**src/rtl/breakout_pkg.sv**
```systemverilog
// Shared constants, index widths and hit-handshake state encoding for the
// breakout block-state storage.
package breakout_pkg;

    localparam int BLOCKS_PER_ROW = 13;
    localparam int NUM_ROWS       = 16;
    localparam int ROW_W          = 4;
    localparam int COL_W          = 4;

    typedef enum logic [1:0] {
        HIT_IDLE    = 2'd0,
        HIT_CHECK   = 2'd1,
        HIT_ACK     = 2'd2,
        HIT_WAITLOW = 2'd3
    } hit_state_e;

    // Limits a requested fill row count to the number of rows that exist.
    function automatic logic [4:0] clamp_rows(input logic [4:0] req, input logic [4:0] max_rows);
        if (req > max_rows) begin
            clamp_rows = max_rows;
        end else begin
            clamp_rows = req;
        end
    endfunction

endpackage

```
**src/rtl/block_state_mem.sv**
```systemverilog
// Breakout block presence storage: per-row display scan, level loading,
// four-phase hit handshake and live block counter.
module block_state_mem
    import breakout_pkg::*;
#(
    parameter int BLOCKS_PER_ROW = breakout_pkg::BLOCKS_PER_ROW,
    parameter int NUM_ROWS       = breakout_pkg::NUM_ROWS
) (
    input  logic                      clk,
    input  logic                      rst,
    input  logic                      new_frame,
    input  logic                      go_next_line,
    output logic [BLOCKS_PER_ROW-1:0] block_line_state,
    input  logic                      level_load,
    input  logic [4:0]                level_rows,
    input  logic                      hit_req,
    input  logic [ROW_W-1:0]          hit_row,
    input  logic [COL_W-1:0]          hit_col,
    output logic                      hit_ack,
    output logic                      hit_was_present,
    output logic [7:0]                blocks_remaining,
    output logic                      level_clear
);

    localparam logic [ROW_W-1:0] LAST_ROW = ROW_W'(NUM_ROWS - 1);

    logic [BLOCKS_PER_ROW-1:0] rows_r [NUM_ROWS];
    logic [BLOCKS_PER_ROW-1:0] rows_s [NUM_ROWS];
    logic [ROW_W-1:0]          ptr_r;
    logic [ROW_W-1:0]          ptr_s;
    logic                      done_r;
    logic                      done_s;
    logic                      loaded_r;
    logic                      loaded_s;
    logic [7:0]                count_s;
    logic [4:0]                fill_rows_s;
    logic [BLOCKS_PER_ROW-1:0] row_word_s;
    logic [BLOCKS_PER_ROW-1:0] shifted_s;
    logic                      present_s;
    logic                      clear_s;
    hit_state_e                state_r;
    logic [ROW_W-1:0]          hit_row_r;
    logic [COL_W-1:0]          hit_col_r;

    // Next storage, counter and scan pointer; a level load beats any pending clear.
    always_comb begin
        fill_rows_s = clamp_rows(level_rows, 5'(NUM_ROWS));
        row_word_s  = rows_r[hit_row_r];
        shifted_s   = row_word_s >> hit_col_r;
        present_s   = (hit_col_r < COL_W'(BLOCKS_PER_ROW)) && shifted_s[0];
        clear_s     = (state_r == HIT_CHECK) && !level_load && present_s;
        rows_s      = rows_r;
        count_s     = blocks_remaining;
        loaded_s    = loaded_r;

        if (level_load) begin
            for (int i = 0; i < NUM_ROWS; i++) begin
                rows_s[i] = (5'(i) < fill_rows_s) ? {BLOCKS_PER_ROW{1'b1}} : {BLOCKS_PER_ROW{1'b0}};
            end
            count_s  = 8'(fill_rows_s) * 8'(BLOCKS_PER_ROW);
            loaded_s = (fill_rows_s != 5'd0);
        end else if (clear_s) begin
            rows_s[hit_row_r] = row_word_s & ~({{(BLOCKS_PER_ROW-1){1'b0}}, 1'b1} << hit_col_r);
            if (blocks_remaining != 8'd0) begin
                count_s = blocks_remaining - 8'd1;
            end else begin
                count_s = blocks_remaining;
            end
        end else begin
            count_s = blocks_remaining;
        end

        if (new_frame) begin
            ptr_s  = {ROW_W{1'b0}};
            done_s = 1'b0;
        end else if (go_next_line && !done_r) begin
            if (ptr_r == LAST_ROW) begin
                ptr_s  = ptr_r;
                done_s = 1'b1;
            end else begin
                ptr_s  = ptr_r + {{(ROW_W-1){1'b0}}, 1'b1};
                done_s = 1'b0;
            end
        end else begin
            ptr_s  = ptr_r;
            done_s = done_r;
        end
    end

    // Storage, pointer and count registers; display word follows next-state so it never lags a change.
    always_ff @(posedge clk) begin
        if (rst) begin
            for (int i = 0; i < NUM_ROWS; i++) begin
                rows_r[i] <= {BLOCKS_PER_ROW{1'b0}};
            end
            ptr_r            <= {ROW_W{1'b0}};
            done_r           <= 1'b0;
            loaded_r         <= 1'b0;
            blocks_remaining <= 8'd0;
            block_line_state <= {BLOCKS_PER_ROW{1'b0}};
            level_clear      <= 1'b0;
        end else begin
            rows_r           <= rows_s;
            ptr_r            <= ptr_s;
            done_r           <= done_s;
            loaded_r         <= loaded_s;
            blocks_remaining <= count_s;
            block_line_state <= done_s ? {BLOCKS_PER_ROW{1'b0}} : rows_s[ptr_s];
            level_clear      <= loaded_s && (count_s == 8'd0);
        end
    end

    // Hit handshake FSM; a level load during CHECK/ACK drops back to IDLE so a held request is re-checked.
    always_ff @(posedge clk) begin
        if (rst) begin
            state_r         <= HIT_IDLE;
            hit_row_r       <= {ROW_W{1'b0}};
            hit_col_r       <= {COL_W{1'b0}};
            hit_ack         <= 1'b0;
            hit_was_present <= 1'b0;
        end else begin
            hit_ack         <= 1'b0;
            hit_was_present <= 1'b0;
            case (state_r)
                HIT_IDLE: begin
                    if (hit_req) begin
                        hit_row_r <= hit_row;
                        hit_col_r <= hit_col;
                        state_r   <= HIT_CHECK;
                    end else begin
                        state_r   <= HIT_IDLE;
                    end
                end
                HIT_CHECK: begin
                    if (level_load) begin
                        state_r <= HIT_IDLE;
                    end else begin
                        hit_ack         <= 1'b1;
                        hit_was_present <= present_s;
                        state_r         <= HIT_ACK;
                    end
                end
                HIT_ACK: begin
                    if (level_load) begin
                        state_r <= HIT_IDLE;
                    end else begin
                        state_r <= HIT_WAITLOW;
                    end
                end
                HIT_WAITLOW: begin
                    if (!hit_req) begin
                        state_r <= HIT_IDLE;
                    end else begin
                        state_r <= HIT_WAITLOW;
                    end
                end
                default: begin
                    state_r <= HIT_IDLE;
                end
            endcase
        end
    end

endmodule

```
**config.mk**
```make
export PLATFORM = ihp-sg13g2
export DESIGN_NAME = block_state_mem
export DESIGN_NICKNAME = d
export VERILOG_FILES = /design/src/rtl/breakout_pkg.sv /design/src/rtl/block_state_mem.sv
export SDC_FILE = /design/constraint.sdc
export NUM_CORES = 1
export LEC_CHECK = 0
export BUFFER_PORTS_ARGS = -buffer_cell sg13g2_buf_2
export CAP_MARGIN = 0
export CORE_UTILIZATION = 41
export CTS_CLUSTER_DIAMETER = 60
export DETAILED_ROUTE_END_ITERATION = 6
export SYNTH_ARGS = -nofsm -noshare
export SYNTH_HDL_FRONTEND = slang
export SYNTH_SLANG_ARGS = --single-unit
```
**constraint.sdc**
```tcl
create_clock -name clk -period 5.6 [get_ports clk]
set_input_delay 1.12 -clock clk [delete_from_list [all_inputs] [get_ports clk]]
set_output_delay 1.12 -clock clk [all_outputs]
set_load 0.005 [all_outputs]
```
**ihp-sg13g2_excerpts/config.mk**
```make
# Some lines of ihp-sg13g2/config.mk
# A value set with ?= is a default, which the design's own settings replace.
export DONT_USE_CELLS += \
sg13g2_lgcp_1 \
sg13g2_sighold \
sg13g2_slgcp_1 \
sg13g2_dfrbp_2
export IO_PLACER_V ?= Metal2
export IO_PLACER_H ?= Metal3
export CORE_MARGIN ?= 17.5
export PLACE_DENSITY ?= 0.65
export MIN_ROUTING_LAYER    ?= Metal2
export MAX_ROUTING_LAYER    ?= Metal5
```
**ihp-sg13g2_excerpts/tech.lef**
```lef
# Some lines of ihp-sg13g2/lef/sg13g2_tech.lef
LAYER Metal1
  TYPE ROUTING ;
  DIRECTION HORIZONTAL ;
  PITCH 0.42 ;
  WIDTH 0.16 ;
END Metal1
LAYER Metal2
  TYPE ROUTING ;
  DIRECTION VERTICAL ;
  PITCH 0.48 ;
  WIDTH 0.20 ;
END Metal2
LAYER Metal3
  TYPE ROUTING ;
  DIRECTION HORIZONTAL ;
  PITCH 0.42 ;
  WIDTH 0.20 ;
END Metal3
LAYER Metal4
  TYPE ROUTING ;
  DIRECTION VERTICAL ;
  PITCH 0.48 ;
  WIDTH 0.20 ;
END Metal4
LAYER Metal5
  TYPE ROUTING ;
  DIRECTION HORIZONTAL ;
  PITCH 0.42 ;
  WIDTH 0.20 ;
END Metal5
# Some lines of ihp-sg13g2/lef/sg13g2_stdcell.lef
SITE CoreSite
  CLASS CORE ;
  SIZE 0.48 BY 3.78 ;
END CoreSite
```
**ihp-sg13g2_excerpts/setRC.tcl**
```tcl
# Some lines of ihp-sg13g2/setRC.tcl
# Resistance in kohm and capacitance in pF, per um of wire. Final timing uses extracted values instead.
set_layer_rc -layer Metal2 -resistance 2.53519E-03 -capacitance 1.69121E-04
set_layer_rc -layer Metal3 -resistance 1.54329E-03 -capacitance 1.82832E-04
set_layer_rc -layer Metal4 -resistance 6.31424E-04 -capacitance 1.66454E-04
set_layer_rc -layer Metal5 -resistance 6.84051E-04 -capacitance 8.57431E-05
set_wire_rc -signal -resistance 2.07259E-03 -capacitance 1.73072E-04
set_wire_rc -clock -resistance 2.48603E-03 -capacitance 1.44812E-04
```
**ihp-sg13g2_excerpts/cells.lib**
```liberty
/* Parts of the Liberty data used for synthesis and timing (excerpt, values as in the source).
   Cells: for some kinds of gate, the type with the most instances after synthesis of run 1. It also
   covers part of the worst setup path after layout of run 1. Some of that path's arcs have their
   delay table, in full. Everything else is left out. */
/* ihp-sg13g2/lib/sg13g2_stdcell_typ_1p20V_25C.lib */
library (sg13g2_stdcell_typ_1p20V_25C) {
  delay_model : table_lookup;
  capacitive_load_unit (1,pf);
  leakage_power_unit : "1pW";
  time_unit : "1ns";
  voltage_unit : "1V";
  nom_temperature : 25;
  nom_voltage : 1.2;
  operating_conditions (sg13g2_stdcell_typ_1p20V_25C) {
    process : 1;
    temperature : 25;
    voltage : 1.2;
  }
  lu_table_template (TIMING_DELAY_7x7ds1) {
    variable_1 : input_net_transition;
    variable_2 : total_output_net_capacitance;
  }
  cell (sg13g2_a21oi_1) {
    area : 9.072;
    cell_leakage_power : 114.477;
    pin (Y) {
      direction : "output";
      function : "!((A1*A2)+B1)";
    }
    pin (A1) {
      direction : "input";
      capacitance : 0.00301392;
    }
    pin (A2) {
      direction : "input";
      capacitance : 0.00304949;
    }
    pin (B1) {
      direction : "input";
      capacitance : 0.00287829;
    }
  }
  cell (sg13g2_buf_1) {
    area : 7.2576;
    pin (X) {
      direction : "output";
      function : "A";
      timing () {
        related_pin : "A";
        timing_sense : positive_unate;
        timing_type : combinational;
        cell_rise (TIMING_DELAY_7x7ds1) {
          index_1 ("0.0186, 0.0966, 0.174, 0.3294, 0.6408, 1.263, 2.5074");
          index_2 ("0.001, 0.0234, 0.039, 0.0648, 0.108, 0.18, 0.3");
          values ( \
            "0.0497009, 0.115315, 0.158891, 0.230819, 0.350969, 0.551218, 0.884669", \
            "0.0829743, 0.149228, 0.192875, 0.26469, 0.385024, 0.585176, 0.91895", \
            "0.103788, 0.170779, 0.214343, 0.286279, 0.406452, 0.606907, 0.940268", \
            "0.132908, 0.202704, 0.246186, 0.317797, 0.437829, 0.63809, 0.971759", \
            "0.172056, 0.249008, 0.292117, 0.363637, 0.483223, 0.683356, 1.01661", \
            "0.224761, 0.315172, 0.358203, 0.429152, 0.5489, 0.747993, 1.08054", \
            "0.295565, 0.406667, 0.45348, 0.525325, 0.64542, 0.845755, 1.1786" \
          );
        }
      }
    }
    pin (A) {
      direction : "input";
      capacitance : 0.00226339;
    }
  }
  cell (sg13g2_dfrbpq_1) {
    area : 48.9888;
    cell_leakage_power : 510.516;
    pin (Q) {
      direction : "output";
      function : "IQ";
    }
    pin (CLK) {
      direction : "input";
      capacitance : 0.00276968;
    }
    pin (D) {
      direction : "input";
      capacitance : 0.00141962;
    }
    pin (RESET_B) {
      direction : "input";
      capacitance : 0.00508666;
    }
    ff (IQ,IQN) {
      clear : "RESET_B'";
      clocked_on : "CLK";
      next_state : "D";
    }
  }
  cell (sg13g2_mux2_1) {
    area : 18.144;
    cell_leakage_power : 246.339;
    pin (X) {
      direction : "output";
      function : "(!S*A0)+(S*A1)";
    }
    pin (A0) {
      direction : "input";
      capacitance : 0.00278055;
    }
    pin (A1) {
      direction : "input";
      capacitance : 0.00288461;
    }
    pin (S) {
      direction : "input";
      capacitance : 0.00505031;
    }
  }
  cell (sg13g2_mux4_1) {
    area : 38.1024;
    pin (X) {
      direction : "output";
      function : "(A0*(!S0*!S1))+(A1*(S0*!S1))+(A2*(!S0*S1))+(A3*(S0*S1))";
      timing () {
        related_pin : "A2";
        timing_sense : positive_unate;
        timing_type : combinational;
        cell_fall (TIMING_DELAY_7x7ds1) {
          index_1 ("0.0186, 0.0966, 0.174, 0.3294, 0.6408, 1.263, 2.5074");
          index_2 ("0.001, 0.0234, 0.039, 0.0648, 0.108, 0.18, 0.3");
          values ( \
            "0.169884, 0.250933, 0.290518, 0.351305, 0.448405, 0.608069, 0.873406", \
            "0.201829, 0.282889, 0.322916, 0.383259, 0.48058, 0.640507, 0.905618", \
            "0.227137, 0.308401, 0.348543, 0.40936, 0.506572, 0.666273, 0.931593", \
            "0.26871, 0.352597, 0.393311, 0.454309, 0.551826, 0.71173, 0.977068", \
            "0.330393, 0.419352, 0.461079, 0.523465, 0.621845, 0.782009, 1.04729", \
            "0.414134, 0.513587, 0.557748, 0.622727, 0.72157, 0.882173, 1.14754", \
            "0.521825, 0.639629, 0.688975, 0.756961, 0.860346, 1.02188, 1.28795" \
          );
        }
      }
    }
    pin (A0) {
      direction : "input";
      capacitance : 0.0027824;
    }
    pin (A1) {
      direction : "input";
      capacitance : 0.00275974;
    }
    pin (A2) {
      direction : "input";
      capacitance : 0.00278105;
    }
    pin (A3) {
      direction : "input";
      capacitance : 0.00284281;
    }
    pin (S0) {
      direction : "input";
      capacitance : 0.00824878;
    }
    pin (S1) {
      direction : "input";
      capacitance : 0.00501805;
    }
  }
  cell (sg13g2_nand2_1) {
    area : 7.2576;
    cell_leakage_power : 81.2456;
    pin (Y) {
      direction : "output";
      function : "!(A*B)";
    }
    pin (A) {
      direction : "input";
      capacitance : 0.00288593;
    }
    pin (B) {
      direction : "input";
      capacitance : 0.00297812;
    }
  }
  cell (sg13g2_nor2_1) {
    area : 7.2576;
    cell_leakage_power : 82.9235;
    pin (Y) {
      direction : "output";
      function : "!(A+B)";
    }
    pin (A) {
      direction : "input";
      capacitance : 0.00304068;
    }
    pin (B) {
      direction : "input";
      capacitance : 0.00291906;
    }
  }
  cell (sg13g2_o21ai_1) {
    area : 9.072;
    pin (Y) {
      direction : "output";
      function : "!((A1+A2)*B1)";
      timing () {
        related_pin : "A2";
        timing_sense : negative_unate;
        timing_type : combinational;
        cell_rise (TIMING_DELAY_7x7ds1) {
          index_1 ("0.0186, 0.0966, 0.174, 0.3294, 0.6408, 1.263, 2.5074");
          index_2 ("0.001, 0.0234, 0.039, 0.0648, 0.108, 0.18, 0.3");
          values ( \
            "0.0584838, 0.216364, 0.323736, 0.501108, 0.797254, 1.29094, 2.11355", \
            "0.0878974, 0.251992, 0.359716, 0.537206, 0.834034, 1.32767, 2.1505", \
            "0.108542, 0.286795, 0.394957, 0.572486, 0.869307, 1.3633, 2.186", \
            "0.138326, 0.351492, 0.466028, 0.646014, 0.942668, 1.43697, 2.25916", \
            "0.182284, 0.454787, 0.590403, 0.787454, 1.09313, 1.58775, 2.4096", \
            "0.246029, 0.602823, 0.773941, 1.01491, 1.36082, 1.8818, 2.7062", \
            "0.341258, 0.812032, 1.03885, 1.34698, 1.78162, 2.39048, 3.28783" \
          );
        }
      }
    }
    pin (A1) {
      direction : "input";
      capacitance : 0.00337155;
    }
    pin (A2) {
      direction : "input";
      capacitance : 0.0033406;
    }
    pin (B1) {
      direction : "input";
      capacitance : 0.00320963;
    }
  }
}
```
* The excerpt's cells in the synthesized netlist of run 1
** Cells by type
- dfrbpq_1 :: number 248, area of all instances 12149.2 um^2
- a21oi_1 :: number 245, area of all instances 2222.6 um^2
- nand2_1 :: number 218, area of all instances 1582.2 um^2
- mux2_1 :: number 197, area of all instances 3574.4 um^2
- nor2_1 :: number 191, area of all instances 1386.2 um^2
- o21ai_1 :: number 162, area of all instances 1469.7 um^2
- buf_1 :: number 161, area of all instances 1168.5 um^2
- mux4_1 :: number 41, area of all instances 1562.2 um^2
- types not in the excerpt (30) :: number 535, area of all instances 6053.1 um^2
- total :: number 1998, area of all instances 31168.0 um^2

* Worst setup path after layout of run 1, arc by arc
Extracted parasitics: loads include the wires, and delays are computed at the effective capacitance, not at the whole load.
** Start of the path
- Path type :: flip-flop to flip-flop
- Clock arrival at the launching flip-flop :: 0.3166 ns
** Arc by arc
- dfrbpq_1 :: timing arc CLK -> Q, transitions rise -> rise, wire delay to the input 0.0000 ns, slew at the input 0.0254 ns, fanout 3, output load 0.0160 pF, cell delay 0.2033 ns, output arrival 0.5199 ns
- buf_1 :: timing arc A -> X, transitions rise -> rise, wire delay to the input 0.0002 ns, slew at the input 0.0733 ns, fanout 8, output load 0.0735 pF, cell delay 0.2777 ns, output arrival 0.7978 ns
- buf_1 :: timing arc A -> X, transitions rise -> rise, wire delay to the input 0.0021 ns, slew at the input 0.3025 ns, fanout 7, output load 0.0490 pF, cell delay 0.2680 ns, output arrival 1.0679 ns
- buf_1 :: timing arc A -> X, transitions rise -> rise, wire delay to the input 0.0008 ns, slew at the input 0.2050 ns, fanout 8, output load 0.0622 pF, cell delay 0.2852 ns, output arrival 1.3538 ns
- mux2_1 :: timing arc S -> X, transitions rise -> fall, wire delay to the input 0.0002 ns, slew at the input 0.2574 ns, fanout 1, output load 0.0072 pF, cell delay 0.2280 ns, output arrival 1.5820 ns
- mux4_1 :: timing arc A2 -> X, transitions fall -> fall, wire delay to the input 0.0001 ns, slew at the input 0.0464 ns, fanout 2, output load 0.0078 pF, cell delay 0.2059 ns, output arrival 1.7880 ns
- mux4_1 :: timing arc A3 -> X, transitions fall -> fall, wire delay to the input 0.0001 ns, slew at the input 0.0556 ns, fanout 1, output load 0.0078 pF, cell delay 0.2106 ns, output arrival 1.9986 ns
- a221oi_1 :: timing arc B2 -> Y, transitions fall -> rise, wire delay to the input 0.0001 ns, slew at the input 0.0537 ns, fanout 3, output load 0.0125 pF, cell delay 0.2229 ns, output arrival 2.2217 ns
- buf_1 :: timing arc A -> X, transitions rise -> rise, wire delay to the input 0.0001 ns, slew at the input 0.2156 ns, fanout 8, output load 0.0472 pF, cell delay 0.2453 ns, output arrival 2.4671 ns
- a21oi_2 :: timing arc A2 -> Y, transitions rise -> fall, wire delay to the input 0.0006 ns, slew at the input 0.1975 ns, fanout 5, output load 0.0246 pF, cell delay 0.1546 ns, output arrival 2.6223 ns
- o21ai_1 :: timing arc A1 -> Y, transitions fall -> rise, wire delay to the input 0.0003 ns, slew at the input 0.1089 ns, fanout 8, output load 0.0660 pF, cell delay 0.5529 ns, output arrival 3.1756 ns
- buf_1 :: timing arc A -> X, transitions rise -> rise, wire delay to the input 0.0003 ns, slew at the input 0.6612 ns, fanout 8, output load 0.0468 pF, cell delay 0.3150 ns, output arrival 3.4909 ns
- mux2_1 :: timing arc S -> X, transitions rise -> rise, wire delay to the input 0.0016 ns, slew at the input 0.1976 ns, fanout 2, output load 0.0103 pF, cell delay 0.1716 ns, output arrival 3.6641 ns
- o21ai_1 :: timing arc A2 -> Y, transitions rise -> fall, wire delay to the input 0.0001 ns, slew at the input 0.0590 ns, fanout 1, output load 0.0050 pF, cell delay 0.0692 ns, output arrival 3.7334 ns
- o21ai_1 :: timing arc A2 -> Y, transitions fall -> rise, wire delay to the input 0.0000 ns, slew at the input 0.0658 ns, fanout 1, output load 0.0113 pF, cell delay 0.1505 ns, output arrival 3.8839 ns
- nand4_1 :: timing arc B -> Y, transitions rise -> fall, wire delay to the input 0.0002 ns, slew at the input 0.1448 ns, fanout 1, output load 0.0295 pF, cell delay 0.3482 ns, output arrival 4.2323 ns
- o21ai_1 :: timing arc B1 -> Y, transitions fall -> rise, wire delay to the input 0.0011 ns, slew at the input 0.4333 ns, fanout 1, output load 0.0034 pF, cell delay 0.1074 ns, output arrival 4.3408 ns
** At the end point
- Data arrival time :: 4.3408 ns
- Required time :: 5.7882 ns
- Setup slack :: 1.4474 ns

==> results of run 1 <==
layout by cell type (no fill, tap or decap), drive strengths merged, types with 33 or more instances in the layout:
master  Yosys  final
nor2      192    192
nand3      45     45
a221oi     33     33
mux2      197    197
mux4       41     41
dfrbpq    248    248
a22oi      42     42
tiehi       1    248
inv        35     49
nand2     218    218
a21oi     248    248
and2       40     40
nor2b     107    107
o21ai     162    162
buf       241    311
through the flow:
| step | worst slack [ps] | instance area (sq um) | util [%] |
|---|---|---|---|
| floorplan | 2880 | 33000 | - |
| global placement | 1710 | 32300 | 43.2 |
| detailed placement | 1580 | 32300 | 43.2 |
| CTS | 1570 | 34700 | 46.3 |
| global route | 1240 | 34700 | 46.3 |
| finish | 1450 | 34700 | 46.3 |
final timing paths:
| check | start | endpoint | slack [ps] |
|---|---|---|---|
| worst max register to register | hit_row_r[1]$_SDFFE_PP0P_ | block_line_state[10]$_SDFF_PP0_ | 1450 |
| worst min-delay path | loaded_r$_SDFF_PP0_ | loaded_r$_SDFF_PP0_ | 320 |
| worst max-delay path | hit_row_r[1]$_SDFFE_PP0P_ | block_line_state[10]$_SDFF_PP0_ | 1450 |
| worst min register to register | loaded_r$_SDFF_PP0_ | loaded_r$_SDFF_PP0_ | 320 |
tightest hold or removal path, cell delays in order, from the launching register on:
cell      delay [ps]
dfrbpq_1         160
nand2_1           40
a21oi_1           80
power groups by stage:
stage                     registers, mW  logic [mW]  clock network (mW)
after floorplan                    2.57       0.441                   0
after CTS                          2.59       0.600                1.92
final                              2.60       0.620                1.92
after global routing               2.60       0.663                1.99
after global placement             2.61       0.591                   0
after detailed placement           2.61       0.596                   0
flip-flops by register name, summed over array words and instances (netlist names), 2 cells and up:
register	cells
blocks_remaining	8
ptr_r	4
hit_row_r	4
hit_col_r	4
rows_r	208
block_line_state	13
state_r	2
kinds of logic (layout without fill, tap and decap cells):
kind of cell | after synthesis | in the layout | synth area share [%]
buf+inv | 276 | 360 | 8.91
compound gates | 512 | 512 | 16.1
xor+xnor | 3 | 3 | 0.140
flops | 248 | 248 | 39.0
other cells | 1 | 248 | 0.0233
mux | 238 | 238 | 16.5
simple gates | 720 | 720 | 19.4
area by class of cell:
cell class | count | area [sq um] | share of cell area [%]
multi-input combinational | 1473 | 16200 | 46.8
sequential | 248 | 12100 | 35.1
clock buffer | 56 | 2240 | 6.45
timing repair buffer | 255 | 1930 | 5.56
tie | 248 | 1800 | 5.19
inverter | 35 | 191 | 0.550
clock inverter | 14 | 120 | 0.346
per-layer routing:
metal	track usage [%]	part of all wire (%)	vias up
Metal1	-	-	7555
Metal2	26.6	42	7724
Metal3	20.1	47	1050
Metal4	1.55	11	54
Metal5	0.116	0.65	-
==> impl_metrics.yaml, run 1 <==
sta:
  clock_skew_ps: 16.8
  setup_tns_ps: 0
  holdWs_ps: 320
  fin_crit_sh_pct: 74.2
  period_needed_ps: 4150
  fmax_mhz: 241
  grt_setup_unrepaired: "false"
  tightest_slew_ps: 1070
  hold_viol_final: 0
  slew_viol_final: 0
  setup_viol: 0
  drv_fanout: 0
  relSlewSlack_pct: 57.4
setup_path:
  worstRegToRegCells: 16
  worst_ep_arrival_time_ps: 4340
  crit_path_cell_trace: "buf_1 -> buf_1 -> buf_1 -> mux2_1 -> mux4_1 -> mux4_1 -> a221oi_1 -> buf_1 -> a21oi_2 -> o21ai_1 -> buf_1 -> mux2_1 -> o21ai_1 -> o21ai_1 -> nand4_1 -> o21ai_1"
  critical-path-max-stage-delay_ps: 550
  path_depth: 16
  crit_path_start_kind: "register"
  end_kind: "register"
  required_ps: 5790
  critical_path_class: "register to register"
  cpMaxStageDelayCell: "o21ai_1"
  crit_fanout: 8
  crit_path_frequent_cell: "buf_1"
  cp_top_family: "buffers and inverters"
  crit_buf_inv: 5
grt:
  grt_max_degree: 9
  grt-ovfl-total: 0
  track_usage_pct: 11.9
  grt_pass1_vias: 15800
  grt_first_pass_wirelength_mm: 129
  antenna_found_initial: 0
flow_run:
  drv_cap: 0
power_and_ir_drop:
  p_clk_share_pct: 37.4
  vdd_drop_max_v: 0.00302
  p_int_mw: 4.04
  p_sw_mw: 1.09
  p_leak_nw: 2680
  power_frac_comb_pct: 12.1
  power_density_nw_per_um2: 148
  p_sw_share_pct: 21.2
  total_power_mw: 5.13
  p_seq_share_pct: 50.6
route:
  dr_wl_metal4_mm: 9.65
  dr_total_vias: 16400
  wl_mm: 90.4
  vias_per_cell: 7.03
  drt-pass1-iter-count: 5
  drt_iter0_markers: 1517
  drtAntennaViolNets: 0
  drc_errors: 0
  routedWlPerCell_um: 38.8
  metal2_length_mm: 38.0
  wl_metal3_mm: 42.2
finish:
  diodes: 0
  area.growth.synth_to_final_pct: 11.2
  fin_cells: 2329
  fillerInstances: 4508
  drive_gt1_share_pct: 5.41
  nNetsFinal: 2328
clock_tree:
  clockBufferDepth: 3
  root_buffer: "buf_8"
  postCtsSetupBuffers: 0
  cts_resized: 0
  cts_hold_buffers: 0
  cts_tree: "built"
  clk_pin_slew_worst_paths_ps: 30
  insertion_delay_ps: 330
  clock_sinks: 248
  htreeDepth: 3
  numCtsBuffers: 48
placement:
  dp_hpwl_mm: 72.7
  dp.cells: 2259
  routabilityCongestion: 0.598
  port_buffers: 42
synthesis:
  synth_ff_type: "dfrbpq_1"
  synth_seq_cells: 248
  synth-seq-area-share_pct: 39.0
  synth.distinct_cells: 38
  synth_area_sq_um: 31200
  synth_commonest_cells: "248 x dfrbpq_1, 245 x a21oi_1, 218 x nand2_1"
  ys_top_cells_by_area: "dfrbpq_1 39%, mux2_1 11%, a21oi_1 7.1%, nand2_1 5.1%, mux4_1 5.0%"
  synth.most_common_cell: "dfrbpq_1"
  synth_top_cell_by_area: "dfrbpq_1"
  synthCells: 1998
  netlist.area_leader.share_pct: 39.0
  synth_warnings: 1
  avgSynthCellArea_sq_um: 15.6
floorplan:
  row_count: 72
  die_height_um: 311
  start_util_pct: 41.6
  nWellTaps: 0
  die_w_um: 311
  io_pins: 43
  core_area_sq_um: 74900
  die_area_sq_um: 96600
worst_hold_path:
  worstHoldPathCells: 2
  min_path_type: "register to register"
status:
  status: "completed"
(Power assumes the default switching activity.)
==> run 2, diff against run 1 <==
Clock period 5.6 ns to 4.05 ns, I/O delays scaled along.
==> impl_metrics.yaml, run 2 (synthesis results as in run 1) <==
clock_tree:
  root_buffer: "buf_8"
  insertion_delay_ps: 320
  postCtsSetupBuffers: 0
  clockBufferDepth: 3
  htreeDepth: 3
  clock_sinks: 248
  cts_hold_buffers: 0
  cts_tree: "built"
  cts_resized: 0
  numCtsBuffers: 47
  clk_pin_slew_worst_paths_ps: 30
finish:
  largest_reg_flops: 208
  area.growth.synth_to_final_pct: 12.0
  drive_gt1_share_pct: 6.01
  nNetsFinal: 2357
  multiInputGateArea_sq_um: 16200
  largest_register: "rows_r"
  regArea_sq_um: 12100
  fillerInstances: 4475
  diodes: 0
  top_regs: "rows_r x208, block_line_state x13, blocks_remaining x8"
  design_area_sq_um: 34900
  mostFrequentLayoutCells: "248 x dfrbpq_1, 248 x tiehi, 245 x a21oi_1, 223 x buf_1, 218 x nand2_1"
placement:
  routabilityCongestion: 0.638
  post_dp_cell_area_sq_um: 32600
  pre_cts_slack_ps: 498
  port_buffers: 42
  dp_hpwl_mm: 73.1
floorplan:
  io_pins: 43
  die_area_sq_um: 96600
  die_w_um: 311
  start_util_pct: 41.6
  die_height_um: 311
  nWellTaps: 0
  row_count: 72
  core_area_sq_um: 74900
power_and_ir_drop:
  p_sw_mw: 1.50
  p_int_mw: 5.60
  power_frac_comb_pct: 12.1
  power_density_nw_per_um2: 203
  total_power_mw: 7.10
  vdd_drop_max_v: 0.00490
  p_sw_share_pct: 21.1
  p_seq_share_pct: 50.5
  p_clk_share_pct: 37.4
  p_leak_nw: 2670
route:
  drc_errors: 0
  vias_per_cell: 7.11
  routedWlPerCell_um: 39.0
  drt-pass1-iter-count: 5
  drtAntennaViolNets: 0
  drt_iter0_markers: 1412
  wl_mm: 92.2
  dr_total_vias: 16800
sta:
  hold_viol_final: 0
  fin_crit_sh_pct: 91.2
  grt_setup_unrepaired: "false"
  drv_fanout: 0
  setup_tns_ps: 0
  slew_viol_final: 0
  setup_viol: 0
  relSlewSlack_pct: 67.3
  period_needed_ps: 3700
  tightest_slew_ps: 819
  clock_skew_ps: 10.3
  fmax_mhz: 271
  layout_setup_ws_ps: 355
grt:
  track_usage_pct: 12.1
  antenna_found_initial: 0
  grt-ovfl-total: 0
  grt_max_degree: 9
  grt_pass1_vias: 16100
  grt_first_pass_wirelength_mm: 131
setup_path:
  critical-path-max-stage-delay_ps: 530
  critical_path_class: "register to register"
  cpMaxStageDelayCell: "a221oi_1"
  end_kind: "register"
  required_ps: 4250
  crit_buf_inv: 4
  crit_path_start_kind: "register"
  worst_ep_arrival_time_ps: 3900
  crit_path_frequent_cell: "buf_1"
  crit_fanout: 8
  cp_top_family: "compound AO/OA/AOI/OAI gates"
  crit_path_cell_trace: "buf_1 -> buf_1 -> mux2_1 -> nor2_1 -> nor4_2 -> mux4_1 -> a221oi_1 -> buf_1 -> a21oi_1 -> nor2_1 -> buf_2 -> mux2_1 -> o21ai_1 -> a22oi_1 -> nor3_1 -> a21o_1"
flow_run:
  drv_cap: 0
worst_hold_path:
  min_path_type: "register to register"
status:
  status: "completed"
## run 2: changes by cell type in the layout (fill, tap and decap cells not counted), sizes merged
cell | previous run | this run
buf | 311 | 342
inv | 49 | 50
## run 2: cell type report
type	count	share of cell area (%)
Timing Repair Buffer	285	6.26
Clock buffer	57	6.47
Clock inverter	15	0.291
Multi-Input combinational cell	1473	46.5
Sequential cell	248	34.8
Tie cell	248	5.15
Inverter	35	0.546
## run 2: power by group through the flow
stage | clock network, mW | registers [mW] | logic, mW
3_5_place_dp | 0 | 3.61 | 0.829
2_1_floorplan | 0 | 3.55 | 0.610
5_1_grt | 2.77 | 3.59 | 0.919
4_1_cts | 2.66 | 3.58 | 0.835
6_report | 2.66 | 3.59 | 0.862
3_3_place_gp | 0 | 3.60 | 0.820
## run 2: path summary, 6_finish.rpt
check,start,to,slack [ps],cells after the start
max,hit_row_r[1]$_SDFFE_PP0P_,block_line_state[5]$_SDFF_PP0_,350,16
min,loaded_r$_SDFF_PP0_,loaded_r$_SDFF_PP0_,320,2
max reg2reg,hit_row_r[1]$_SDFFE_PP0P_,block_line_state[5]$_SDFF_PP0_,350,16
min reg2reg,loaded_r$_SDFF_PP0_,loaded_r$_SDFF_PP0_,320,2
## run 2: worst min-delay path, delay by kind of cell, from the launching register on
kind,cells,cell delay (ps)
compound gates,1,80
flops,1,160
simple gates,1,40
## run 2: through the flow
stage               util (%)  hold slack [ps]  instances
floorplan                  -              283       2245
global placement        43.5              311       2289
detailed placement      43.5              316       2289
CTS                     46.7              325       2361
global route            46.7              345       2361
finish                  46.7              320       2361
## run 2: layer usage
metal | share of wire, % | wire length, um | up-vias | track usage [%]
Metal5 | 1.1 | 1050 | - | 0.296
Metal4 | 10 | 9540 | 77 | 1.22
Metal3 | 46 | 42200 | 1194 | 20.0
Metal2 | 43 | 39400 | 7896 | 27.7
Metal1 | - | - | 7624 | -
==> run 3, diff against run 2 <==
Settings changed: REMOVE_ABC_BUFFERS set to 1.
==> impl_metrics.yaml, run 3 (synthesis results as in run 1) <==
setup_path:
  required_ps: 4250
  critical-path-max-stage-delay_ps: 590
  crit_buf_inv: 3
  cp_top_family: "compound AO/OA/AOI/OAI gates"
  worst_ep_arrival_time_ps: 4000
  crit_path_cell_trace: "buf_2 -> buf_1 -> mux2_1 -> mux4_1 -> mux4_1 -> a221oi_1 -> a21oi_2 -> o21ai_1 -> buf_1 -> mux2_1 -> nand2_1 -> a22oi_1 -> nor4_2 -> a21o_1"
  end_kind: "register"
  crit_path_start_kind: "register"
  critical_path_class: "register to register"
  crit_fanout: 8
  cpMaxStageDelayCell: "o21ai_1"
grt:
  track_usage_pct: 11.5
  grt.busiest_layer: "Metal2"
  grtUsagemetal3_pct: 19.3
  grt_max_degree: 9
  use_metal4_pct: 1.01
  grt-ovfl-total: 0
  grt_use_metal2_pct: 26.1
  antenna_found_initial: 0
  grt_pass1_vias: 16000
  grt_first_pass_wirelength_mm: 125
route:
  vias_per_cell: 7.01
  wl_metal3_mm: 40.6
  drc_errors: 0
  dr_total_vias: 16500
  drt-pass1-iter-count: 5
  routedWlPerCell_um: 36.9
  drtAntennaViolNets: 0
  dr_wl_metal4_mm: 8.69
  drt_iter0_markers: 1498
  wl_mm: 86.8
  metal2_length_mm: 36.8
power_and_ir_drop:
  p_leak_nw: 2680
  p_seq_share_pct: 50.5
  p_sw_mw: 1.47
  power_frac_comb_pct: 11.8
  power_density_nw_per_um2: 203
  vdd_drop_max_v: 0.0108
  p_clk_share_pct: 37.7
  p_int_mw: 5.62
  p_sw_share_pct: 20.8
  total_power_mw: 7.10
sta:
  fin_crit_sh_pct: 93.8
  fmax_mhz: 263
  drv_fanout: 0
  grt_setup_unrepaired: "false"
  setup_tns_ps: 0
  period_needed_ps: 3800
  clock_skew_ps: 18.6
  setup_viol: 0
  slew_viol_final: 0
  tightest_slew_ps: 812
  relSlewSlack_pct: 67.6
  hold_viol_final: 0
finish:
  nNetsFinal: 2351
  area.growth.synth_to_final_pct: 12.0
  top_regs: "rows_r x208, block_line_state x13, blocks_remaining x8"
  drive_gt1_share_pct: 5.91
  diodes: 0
  fin_cells: 2352
  design_area_sq_um: 34900
  final_util_pct: 46.6
  largest_reg_flops: 208
  largest_register: "rows_r"
  mostFrequentLayoutCells: "248 x dfrbpq_1, 248 x tiehi, 245 x a21oi_1, 221 x buf_1, 218 x nand2_1"
  fillerInstances: 4452
status:
  status: "completed"
worst_hold_path:
  min_path_type: "register to register"
clock_tree:
  cts_hold_buffers: 0
  numCtsBuffers: 47
  cts_resized: 0
  root_buffer: "buf_8"
  clk_pin_slew_worst_paths_ps: 30
  cts_tree: "built"
  clock_sinks: 248
  postCtsSetupBuffers: 0
  htreeDepth: 3
  insertion_delay_ps: 330
  clockBufferDepth: 3
placement:
  dp.cells: 2283
  post_dp_cell_area_sq_um: 32500
  port_buffers: 42
  dp_hpwl_mm: 70.2
  routabilityCongestion: 0.614
flow_run:
  drv_cap: 0
floorplan:
  die_height_um: 311
  die_area_sq_um: 96600
  io_pins: 43
  row_count: 72
  nWellTaps: 0
  die_w_um: 311
  core_area_sq_um: 74900
  start_util_pct: 41.6
-- run 3: path summary, 6_finish.rpt --
path | from | to | slack, ps | cells after the start
min | loaded_r$_SDFF_PP0_ | loaded_r$_SDFF_PP0_ | 320 | 2
min reg2reg | loaded_r$_SDFF_PP0_ | loaded_r$_SDFF_PP0_ | 320 | 2
max reg2reg | hit_row_r[1]$_SDFFE_PP0P_ | block_line_state[9]$_SDFF_PP0_ | 250 | 14
max | hit_row_r[1]$_SDFFE_PP0P_ | block_line_state[9]$_SDFF_PP0_ | 250 | 14
-- run 3: metrics by stage --
step                      worst slack, ps  hold WS, ps
after floorplan                      -285          281
after global placement                468          307
after detailed placement              345          309
after CTS                             320          318
after global routing                 97.4          344
final                                 249          319
-- run 3: cell type report --
| type | instances | area, sq um | share of cell area, % |
|---|---|---|---|
| multi-input cells | 1473 | 16200 | 46.5 |
| flip-flops and latches | 248 | 12100 | 34.8 |
| clock buffers | 56 | 2280 | 6.53 |
| tie cells | 248 | 1800 | 5.16 |
| repair buffers | 279 | 2150 | 6.16 |
| clock inverters | 13 | 90.7 | 0.260 |
| inverters | 35 | 191 | 0.546 |
-- run 3: routing by layer --
metal / part of all wire (%) / vias to the layer above
Metal5: 0.89 / -
Metal3: 47 / 1123
Metal4: 10 / 71
Metal2: 42 / 7688
Metal1: - / 7617
-- run 3: worst reg2reg max path: stages, from the launching register on --
cell and delay, ps:
dfrbpq_1 270, buf_2 150, buf_1 260, mux2_1 240, mux4_1 220, mux4_1 220
a221oi_1 490, a21oi_2 230, o21ai_1 590, buf_1 300, mux2_1 210, nand2_1 50
a22oi_1 90, nor4_2 210, a21o_1 120
-- run 3: power groups by stage --
stage	clock (mW)	sequential (mW)	combinational, mW
after global routing	2.77	3.59	0.904
after detailed placement	0	3.60	0.812
after floorplan	0	3.58	0.511
final	2.67	3.58	0.840
after CTS	2.68	3.58	0.816
after global placement	0	3.60	0.802
